<file path="config.mk">
export PLATFORM = asap7
export DESIGN_NAME = alu_arbiter
export DESIGN_NICKNAME = d
export VERILOG_FILES = /design/src/rtl/alu_pkg.sv /design/src/rtl/alu.sv /design/src/rtl/alu_arbiter.sv
export SDC_FILE = /design/constraint.sdc
export NUM_CORES = 1
export LEC_CHECK = 0
export ABC_AREA = 1
export BUFFER_PORTS_ARGS = -buffer_cell BUFx4_ASAP7_75t_R
export CAP_MARGIN = 20
export CORE_MARGIN = 2.5
export CORE_UTILIZATION = 61
export CORNER = TC
export DETAILED_ROUTE_END_ITERATION = 12
export GPL_TIMING_DRIVEN = 1
export PLACE_DENSITY = 0.95
export SYNTH_ARGS = -nofsm -noshare
export SYNTH_HDL_FRONTEND = slang
export SYNTH_HIERARCHICAL = 1
export SYNTH_MINIMUM_KEEP_SIZE = 0
export SYNTH_SLANG_ARGS = --single-unit
</file>
<file path="constraint.sdc">
# times in ps, capacitances in fF
create_clock -name clk -period 840 [get_ports clk]
set_input_delay 84 -clock clk [delete_from_list [all_inputs] [get_ports clk]]
set_output_delay 84 -clock clk [all_outputs]
set_load 1 [all_outputs]
</file>
<file path="src/rtl/alu_pkg.sv">
`default_nettype none
// ============================================================================
//  Module      : alu_pkg
//  Description : Shared ALU control codes, arbiter state encoding and the
//                round-robin pick helper.
//  Revision    : 1.0  initial release
// ============================================================================
package alu_pkg;

    localparam logic [2:0] ALU_AND = 3'b000;
    localparam logic [2:0] ALU_OR  = 3'b001;
    localparam logic [2:0] ALU_ADD = 3'b010;
    localparam logic [2:0] ALU_SUB = 3'b110;
    localparam logic [2:0] ALU_SLT = 3'b111;

    typedef enum logic [1:0] {
        IDLE = 2'd0,
        EXEC = 2'd1,
        RESP = 2'd2
    } state_t;

    // Winner among the two requesters: on contention the one that did not
    // win last time, otherwise whichever single requester is valid.
    function automatic logic rr_pick(input logic [1:0] valid, input logic last);
        if (valid == 2'b11) begin
            return ~last;
        end
        return valid[1];
    endfunction

endpackage
`default_nettype wire

</file>
<file path="src/rtl/alu.sv">
`default_nettype none
// ============================================================================
//  Module      : alu1 / alu
//  Description : 4-bit ripple ALU built from one-bit slices. control[2]
//                inverts B and injects the carry (SUB/SLT); control[1:0]
//                selects AND, OR, SUM or the set-less-than bit.
//  Revision    : 1.0  initial release
// ============================================================================
module alu1 import alu_pkg::*; (
    input  logic       a,
    input  logic       b,
    input  logic       cin,
    input  logic       less,
    input  logic [2:0] control,
    output logic       result,
    output logic       cout
);

    logic bb;
    logic sum;

    assign bb   = b ^ control[2];
    assign sum  = a ^ bb ^ cin;
    assign cout = (a & bb) | (cin & (a ^ bb));

    // Output select for this bit position.
    always_comb begin
        result = 1'b0;
        case (control[1:0])
            ALU_AND[1:0]: result = a & bb;
            ALU_OR[1:0]:  result = a | bb;
            ALU_ADD[1:0]: result = sum;
            ALU_SLT[1:0]: result = less;
            default:      result = 1'b0;
        endcase
    end

endmodule

module alu import alu_pkg::*; (
    input  logic [3:0] a,
    input  logic [3:0] b,
    input  logic [2:0] control,
    output logic [3:0] result,
    output logic       zero
);

    logic set_lt;
    logic unused_msb_cout;

    genvar i;
    for (i = 0; i < 4; i++) begin : g_slice
        logic cin;
        logic cout;
        logic res;

        if (i == 0) begin : g_lsb
            assign cin = control[2];
        end else begin : g_chain
            assign cin = g_slice[i-1].cout;
        end

        alu1 u_bit (
            .a       (a[i]),
            .b       (b[i]),
            .cin     (cin),
            .less    ((i == 0) ? set_lt : 1'b0),
            .control (control),
            .result  (res),
            .cout    (cout)
        );

        assign result[i] = res;
    end

    // Set-less-than takes the sign of A-B from the MSB sum; overflow is ignored.
    assign set_lt          = a[3] ^ b[3] ^ control[2] ^ g_slice[3].cin;
    // The MSB carry out is not exported.
    assign unused_msb_cout = g_slice[3].cout;
    assign zero            = (result == 4'd0);

endmodule
`default_nettype wire

</file>
<file path="src/rtl/alu_arbiter.sv">
`default_nettype none
// ============================================================================
//  Module      : alu_arbiter
//  Description : Round-robin sharing of one 4-bit ALU between two requesters
//                with registered operands/results, valid/ready handshakes and
//                a response timeout that frees the ALU from a stalled sink.
//  Revision    : 1.0  initial release
// ============================================================================
module alu_arbiter import alu_pkg::*; #(
    parameter int TIMEOUT = 15
) (
    input  logic       clk,
    input  logic       rst_n,
    input  logic [1:0] req_valid,
    output logic [1:0] req_ready,
    input  logic [3:0] req_a0,
    input  logic [3:0] req_a1,
    input  logic [3:0] req_b0,
    input  logic [3:0] req_b1,
    input  logic [2:0] req_op0,
    input  logic [2:0] req_op1,
    output logic [1:0] rsp_valid,
    input  logic [1:0] rsp_ready,
    output logic [3:0] rsp_result,
    output logic       rsp_zero,
    output logic       rsp_timeout,
    output logic       busy
);

    localparam logic [3:0] TMO_LAST = 4'(TIMEOUT - 1);

    state_t     state;
    logic       rr_last;
    logic       gnt_id;
    logic       grant;
    logic       any_req;
    logic [3:0] a_q;
    logic [3:0] b_q;
    logic [2:0] op_q;
    logic [3:0] tmo_cnt;
    logic [3:0] alu_result;
    logic       alu_zero;

    assign any_req = |req_valid;
    assign grant   = rr_pick(req_valid, rr_last);
    assign busy    = (state != IDLE);

    // Acceptance is offered in the same IDLE cycle; held off while in reset.
    always_comb begin
        req_ready = 2'b00;
        if (rst_n && (state == IDLE) && any_req) begin
            req_ready[grant] = 1'b1;
        end
    end

    alu u_alu (
        .a       (a_q),
        .b       (b_q),
        .control (op_q),
        .result  (alu_result),
        .zero    (alu_zero)
    );

    // Grant, execute, respond; the response is dropped after TIMEOUT cycles.
    always_ff @(posedge clk or negedge rst_n) begin
        if (!rst_n) begin
            state       <= IDLE;
            rr_last     <= 1'b1;
            gnt_id      <= 1'b0;
            a_q         <= 4'd0;
            b_q         <= 4'd0;
            op_q        <= 3'd0;
            tmo_cnt     <= 4'd0;
            rsp_valid   <= 2'b00;
            rsp_result  <= 4'd0;
            rsp_zero    <= 1'b0;
            rsp_timeout <= 1'b0;
        end else begin
            rsp_timeout <= 1'b0;
            case (state)
                IDLE: begin
                    if (any_req) begin
                        gnt_id  <= grant;
                        rr_last <= grant;
                        a_q     <= grant ? req_a1  : req_a0;
                        b_q     <= grant ? req_b1  : req_b0;
                        op_q    <= grant ? req_op1 : req_op0;
                        state   <= EXEC;
                    end
                end
                EXEC: begin
                    rsp_result <= alu_result;
                    rsp_zero   <= alu_zero;
                    tmo_cnt    <= 4'd0;
                    rsp_valid  <= gnt_id ? 2'b10 : 2'b01;
                    state      <= RESP;
                end
                RESP: begin
                    // Accept beats an expiry landing in the same cycle.
                    if (rsp_ready[gnt_id]) begin
                        rsp_valid <= 2'b00;
                        state     <= IDLE;
                    end else if (tmo_cnt == TMO_LAST) begin
                        rsp_valid   <= 2'b00;
                        rsp_timeout <= 1'b1;
                        state       <= IDLE;
                    end else begin
                        tmo_cnt <= tmo_cnt + 4'd1;
                    end
                end
                default: begin
                    state <= IDLE;
                end
            endcase
        end
    end

endmodule
`default_nettype wire
</file>
* After elaboration in Yosys (flattened, before gate mapping)
Index checks and enable logic that the tools add are counted.
Storage, ports and cells: register bits 27, bits of input ports 28, output and inout bits 11, word-level logic and storage cells 96
Cells by class: $add $sub $neg 1, order comparisons 3, eq/ne operators 11, multiplexer cells 27, bitwise logic cells 30, reduce and logical (&&, ||, !) cells 13
Operators with widths (number):
- $mux W4 | 4
- $pmux W1 S4 | 4
- $xor A1 B1 Y1 | 15
- $mux W2 | 5
- $mux W1 | 9
- $eq A2 B2 Y1 const B | 4
- $pmux W4 S2 | 1
- $and A1 B1 Y1 | 7
- $or A1 B1 Y1 | 7
- $ne A2 B2 Y1 const B | 3
- $pmux W2 S3 | 1
- $reduce_and A2 Y1 | 3
- $add A4 B1 Y4 const B | 1
- $eq A2 B1 Y1 const B | 2
- $eq A4 B4 Y1 const B | 1
- $logic_not A2 Y1 | 2
- $logic_not A4 Y1 | 1
- $lt A1 B2 Y1 const B | 2
- $pmux W2 S2 | 1
- $reduce_bool A2 Y1 | 2
- $logic_and A1 B1 Y1 | 3
- $mux W3 | 1
- $ne A3 B3 Y1 const B | 1
- $reduce_and A3 Y1 | 1
- 4 further kinds | 4

* Longest topological paths before layout
word-level depth 11, depth in mapped cells 18

* Hierarchy
Netlist, hierarchy kept.
By module, submodules not included:
- alu_arbiter | instances 1, cells each 162, area an instance 22.439 µm², seq. area each 10.235 µm²
- alu1 | instances 4, cells each 17, area an instance 1.604 µm², seq. area each 0.000 µm²
- alu | instances 1, cells each 12, area an instance 1.094 µm², seq. area each 0.000 µm²

* Worst setup path after synthesis
Ideal clock, no wire load.
path type flip-flop to flip-flop, start point register op_q[2], end point register rsp_zero, data arrival time 443.8 ps, required time 820.8 ps, slack 377.0 ps, stages on the path, launching flop included 18, path buffers 0, period minus slack after synthesis 463.0 ps, path through DFFASRHQNx1 -> INVx1 -> INVx2 -> NAND2x2 -> NAND2x1 -> FAx1 -> INVx1 -> FAx1 -> INVx1 -> FAx1 -> INVx1 -> FAx1 -> OR2x2 -> NAND2x2 -> OAI21x1 -> NOR2x1 -> AND3x1 -> AO21x1
On the way: longest elaborated chain between the ends 11, elaborated cells on any way between the ends 33
Ends and longest elaborated chain:
- from (decl) | line alu_arbiter.sv:39 | logic [2:0] op_q;
- from (signal assigned) | line alu_arbiter.sv:87 | op_q <= grant ? req_op1 : req_op0;
- $xor A1 B1 Y1 | line alu.sv:22 | assign bb = b ^ control[2];
- $xor A1 B1 Y1 | line alu.sv:24 | assign cout = (a & bb) | (cin & (a ^ bb));
- $and A1 B1 Y1 | line alu.sv:24
- $or A1 B1 Y1 (*) | line alu.sv:24
- via u_alu.g_slice[0].cout | line alu.sv:54 | logic cout;
- $and A1 B1 Y1 (*) | line alu.sv:24
- $or A1 B1 Y1 (*) | line alu.sv:24
- via u_alu.g_slice[1].cout | line alu.sv:54
- $and A1 B1 Y1 (*) | line alu.sv:24
- $or A1 B1 Y1 (*) | line alu.sv:24
- via u_alu.g_slice[2].cout | line alu.sv:54
- $xor A1 B1 Y1 (*) | line alu.sv:23 | assign sum = a ^ bb ^ cin;
- $pmux W1 S4 (*) | line alu.sv:29 | case (control[1:0])
- via u_alu.g_slice[3].res | line alu.sv:55 | logic res;
- $logic_not A4 Y1 (*) | line alu.sv:80 | assign zero = (result == 4'd0);
- via alu_zero | line alu_arbiter.sv:42 | logic alu_zero;
- to (signal assigned) | line alu_arbiter.sv:93 | rsp_zero <= alu_zero;
- to (decl) | line alu_arbiter.sv:25 | output logic rsp_zero,
Mark *: on every way through the listed nets, which the timed path passes. The rest lies on a longest branch. A chain may end at the register's enable or synchronous reset.

* Final worst setup path
start point register op_q[2], end point register rsp_zero
On the way: longest elaborated chain between the ends 11, elaborated cells on any way between the ends 33
Ends and longest elaborated chain:
- $xor A1 B1 Y1 | line alu.sv:22
- $xor A1 B1 Y1 | line alu.sv:24
- $and A1 B1 Y1 | line alu.sv:24
- $or A1 B1 Y1 (*) | line alu.sv:24
- via u_alu.g_slice[0].cout | line alu.sv:54
- $and A1 B1 Y1 (*) | line alu.sv:24
- $or A1 B1 Y1 (*) | line alu.sv:24
- via u_alu.g_slice[1].cout | line alu.sv:54
- $and A1 B1 Y1 (*) | line alu.sv:24
- $or A1 B1 Y1 (*) | line alu.sv:24
- via u_alu.g_slice[2].cout | line alu.sv:54
- $xor A1 B1 Y1 (*) | line alu.sv:23
- $pmux W1 S4 (*) | line alu.sv:29
- via alu_result[3] | line alu_arbiter.sv:41 | logic [3:0] alu_result;
- $logic_not A4 Y1 (*) | line alu.sv:80
- via alu_zero | line alu_arbiter.sv:42
Marks and branches as above.

==> summary.txt <==
STATUS
-----------------------------------------------------------------------------------------------
Result of the run                                                                     completed

WORST SETUP PATH
-----------------------------------------------------------------------------------------------
Kind of cell adding the most delay to the critical path                            buffers and inverters
Setup slack of the most critical reg-to-reg path                                         341 ps
Worst endpoint data arrival time                                                         533 ps
Endpoint of the most critical setup path                                           rsp_zero$_DFFE_PN0P_
Slowest stage delay, CP                                                                   72 ps
Critical path's slowest cell                                                        DFFASRHQNx1
Category of the most critical setup path                                                reg2reg
Stages on the worst setup path                                                               17
Required time at the endpoint of the critical path                                       875 ps
Critical path, cell by cell                                                        INVx1 -> INVx2 -> NAND2x2 -> NAND2x1 -> FAx1 -> INVx1 -> FAx1 -> INVx1 -> FAx1 -> INVx1 -> FAx1 -> OR2x2 -> NAND2x2 -> OAI21x1 -> NOR2x1 -> AND3x1 -> AO21x1
Worst setup EP type                                                                    register
Maximum fanout along the worst path                                                          10
Worst reg2reg endpoint                                                             rsp_zero$_DFFE_PN0P_
Reg2reg start                                                                      op_q[2]$_DFFE_PN0P_
Worst path bufs/invs                                                                          5
Count of cells along the worst register-to-register path                                     17
Startpoint of the most critical setup path                                         op_q[2]$_DFFE_PN0P_
Kind of start point of the critical path                                               register

FINAL LAYOUT
-----------------------------------------------------------------------------------------------
Reg area                                                                              10.2 um^2
Fillers                                                                                     228
Antenna Cells                                                                                 0
Layout cell share with drive strength beyond 1                                            26.1%
Most frequent cells in the layout                                                  INVx1 (48), BUFx4 (38), DFFASRHQNx1 (27), TIEHIx1 (27), NOR2x1 (26)
Multi-input gate area                                                                 15.8 um^2
Nets                                                                                        336
Most common library cell in the layout ignoring fill and taps                             INVx1
Synthesis-to-layout area growth                                                           20.0%
Utilization of the core after routing                                                     76.4%

FLOORPLANNING
-----------------------------------------------------------------------------------------------
Vertical extent of the die                                                              12.0 um
Die Wd                                                                                  12.0 um
Die ar.                                                                                144 um^2
Top-Level Pins                                                                               39
Total number of placement rows                                                               25
Effective utilization at floorplan                                                        63.7%
Placeable Area                                                                        47.0 um^2

ROUTE
-----------------------------------------------------------------------------------------------
Remaining antenna violation count after routing                                               0
Count of unresolved DRC violations after routing                                              0
Pre-Repair DR Iteration Count                                                                 2
Via/cell ratio                                                                             5.57
Routed len/inst                                                                         1.52 um
Routed wire length                                                                       536 um
Violation count after the first detailed-routing iteration                                   42
Vias after detailed routing                                                               1,966

TIMING
-----------------------------------------------------------------------------------------------
Unrepaired setup endpoints after global routing                                           false
Final count of hold timing violations                                                         0
PnR worst setup slack                                                                    341 ps
Timing-limited maximum frequency                                                       2010 MHz
Slew headroom                                                                             55.6%
Slew at the pin closest to its max-slew limit                                            142 ps
Setup clock skew after layout                                                           4.94 ps
Number of pins with negative max-slew slack in the final report                               0
Final worst path period need                                                             499 ps
Final setup vio count                                                                         0
Share of the clock period used by the worst path after layout                             59.4%
Setup TNS                                                                                  0 ps

LOGIC SYNTHESIS
-----------------------------------------------------------------------------------------------
Synthesized instance count                                                                  242
Syn Std Cell Area                                                                     29.9 um^2
Syn avg cell area                                                                    0.124 um^2
Share of synthesized area occupied by flip-flops and latches                              34.2%
Synth cell types                                                                             28
Total of flip-flops plus latches after synthesis                                             27
FFs w/ async S/R, synth                                                                    100%
Synth warnings                                                                               37
Most instantiated flip-flop cell in the synthesis netlist                           DFFASRHQNx1

CLOCK TREE
-----------------------------------------------------------------------------------------------
Clock Latency Late Sink                                                                   51 ps
PostCTS Resize Cnt                                                                            0
Clock input transition at the sequential cells of the worst setup and hold paths          44 ps
Hold Buf Count CTS                                                                            0
CTS Buf Count                                                                                 3
Post-CTS setup buffer count                                                                   0
Clock root buffer                                                                         BUFx2
CTS H-tree lvls                                                                               1
Clock sink count                                                                             27
Clock tree from TritonCTS                                                                 built
Bufs on Longest Clock Path                                                                    2

PLACED DESIGN
-----------------------------------------------------------------------------------------------
Setup WS pre-CTS                                                                         347 ps
Placer Congestion                                                                         0.538
HPWL Detailed                                                                            462 um
IO buf count                                                                                 38

RUN
-----------------------------------------------------------------------------------------------
Count of max-cap constraint violations                                                        0

MIN PATH
-----------------------------------------------------------------------------------------------
Worst hold-check path type                                                             in2async

GLOBAL ROUTING
-----------------------------------------------------------------------------------------------
Remaining global-route overflow                                                               0
GR M2 Demand/Resource                                                                     9.67%
M4 layer usage reported by global route                                                   2.89%
Wire length of the first global-routing pass                                             914 um
Total routing resource utilization after global routing                                   4.66%
Number of global-route vias before repair                                                 1,954
Pin count of the biggest net entering global routing                                         30
Layer with the highest usage after global routing                                            M2
M3 routing resource usage after global routing                                            8.80%

POWER AND IR DROP
-----------------------------------------------------------------------------------------------
Reported leakage power                                                                  23.3 nW
Power Density                                                                      8360 mW/mm^2
VDD IR-drop max                                                                       0.00208 V

==> worst register-to-register path, stage delays in order (launching register included) <==
cell and delay (ps):
DFFASRHQNx1 72, INVx1 58, INVx2 22, NAND2x2 17, NAND2x1 13, FAx1 22
INVx1 20, FAx1 26, INVx1 19, FAx1 33, INVx1 23, FAx1 43
OR2x2 30, NAND2x2 14, OAI21x1 16, NOR2x1 12, AND3x1 23, AO21x1 18
==> metal layers <==
layer / part of all wire, % / routed length, um / vias to the layer above
M2: 38 / 201 / 1046
M6: 0 / 0 / 0
M1: - / - / 809
M7: 0 / 0 / -
M4: 13 / 70 / 12
M5: 3.7 / 20 / 0
M3: 46 / 244 / 99
==> per-stage QoR <==
stage | cells | power [W] | area (um^2) | hold WS (ps)
3_5_place_dp | 349 | 0.000287 | 35.6 | 57.3
6_report | 353 | 0.000301 | 35.9 | 34.1
4_1_cts | 353 | 0.000302 | 35.9 | 34.8
5_1_grt | 353 | 0.000314 | 35.9 | 31.0
3_3_place_gp | 349 | 0.000282 | 35.6 | 56.5
2_1_floorplan | 270 | 0.000269 | 31.2 | 54.8
==> layout make-up <==
class / count / area share, %
multi-input combinational: 142 / 43.9
sequential: 27 / 28.5
timing repair buffer: 39 / 11.0
inverter: 61 / 8.03
tap: 50 / 4.06
tie: 30 / 3.65
clock buffer: 4 / 0.811
==> report_power, final <==
| part | leakage (nW) | internal, W | switching [W] |
|---|---|---|---|
| sequential | 4.46 | 0.0000590 | 0.0000162 |
| clock | 0.273 | 0.00000488 | 0.0000110 |
| combinational | 18.6 | 0.0000864 | 0.000123 |
==> Yosys cell counts, types with 2 or more instances <==
library cell	count	area [um^2]
AOI21x1	13	1.52
INVx1	48	2.10
DFFASRHQNx1	27	10.2
NAND2x1	25	2.19
BUFx6f	2	0.292
AO21x1	8	0.700
FAx1	4	0.816
BUFx3	2	0.175
NOR2x1	26	2.27
AND3x1	5	0.437
OR2x2	4	0.350
OAI22x1	11	1.60
INVx2	12	0.700
NAND2x2	9	1.31
XOR2x2	2	0.321
OAI21x1	24	2.80
BUFx2	5	0.365
AND2x2	5	0.437
==> worst min-delay path by stage <==
stage	slack, ps	cells past startpoint	endpoint	from
finish	34	1	tmo_cnt[1]$_DFFE_PN0P_	rst_n
global route	31	1	tmo_cnt[1]$_DFFE_PN0P_	rst_n
CTS	35	1	tmo_cnt[1]$_DFFE_PN0P_	rst_n
detailed placement	57	1	rsp_valid[0]$_DFFE_PN0P_	rsp_valid[0]$_DFFE_PN0P_
global placement	57	1	rsp_valid[1]$_DFFE_PN0P_	rsp_valid[1]$_DFFE_PN0P_
floorplan	55	1	rsp_valid[0]$_DFFE_PN0P_	rsp_valid[0]$_DFFE_PN0P_
==> logic make-up after synthesis <==
| family | after synthesis | synth area share, % |
|---|---|---|
| buffers and inverters | 71 | 12.8 |
| AND/OR/NAND/NOR | 78 | 25.9 |
| flip-flops | 27 | 34.2 |
| XOR/XNOR | 3 | 1.66 |
| AO/OA/AOI/OAI | 57 | 22.4 |
| other | 2 | 0.292 |
| adder cells (fa/ha/maj) | 4 | 2.73 |
==> flip-flops by register name (all words and copies together) (netlist names), 2 cells and up <==
register    count
op_q            3
tmo_cnt         4
rsp_valid       2
b_q             4
a_q             4
state           2
rsp_result      4
Note: power is estimated with default switching activity, not from simulation.
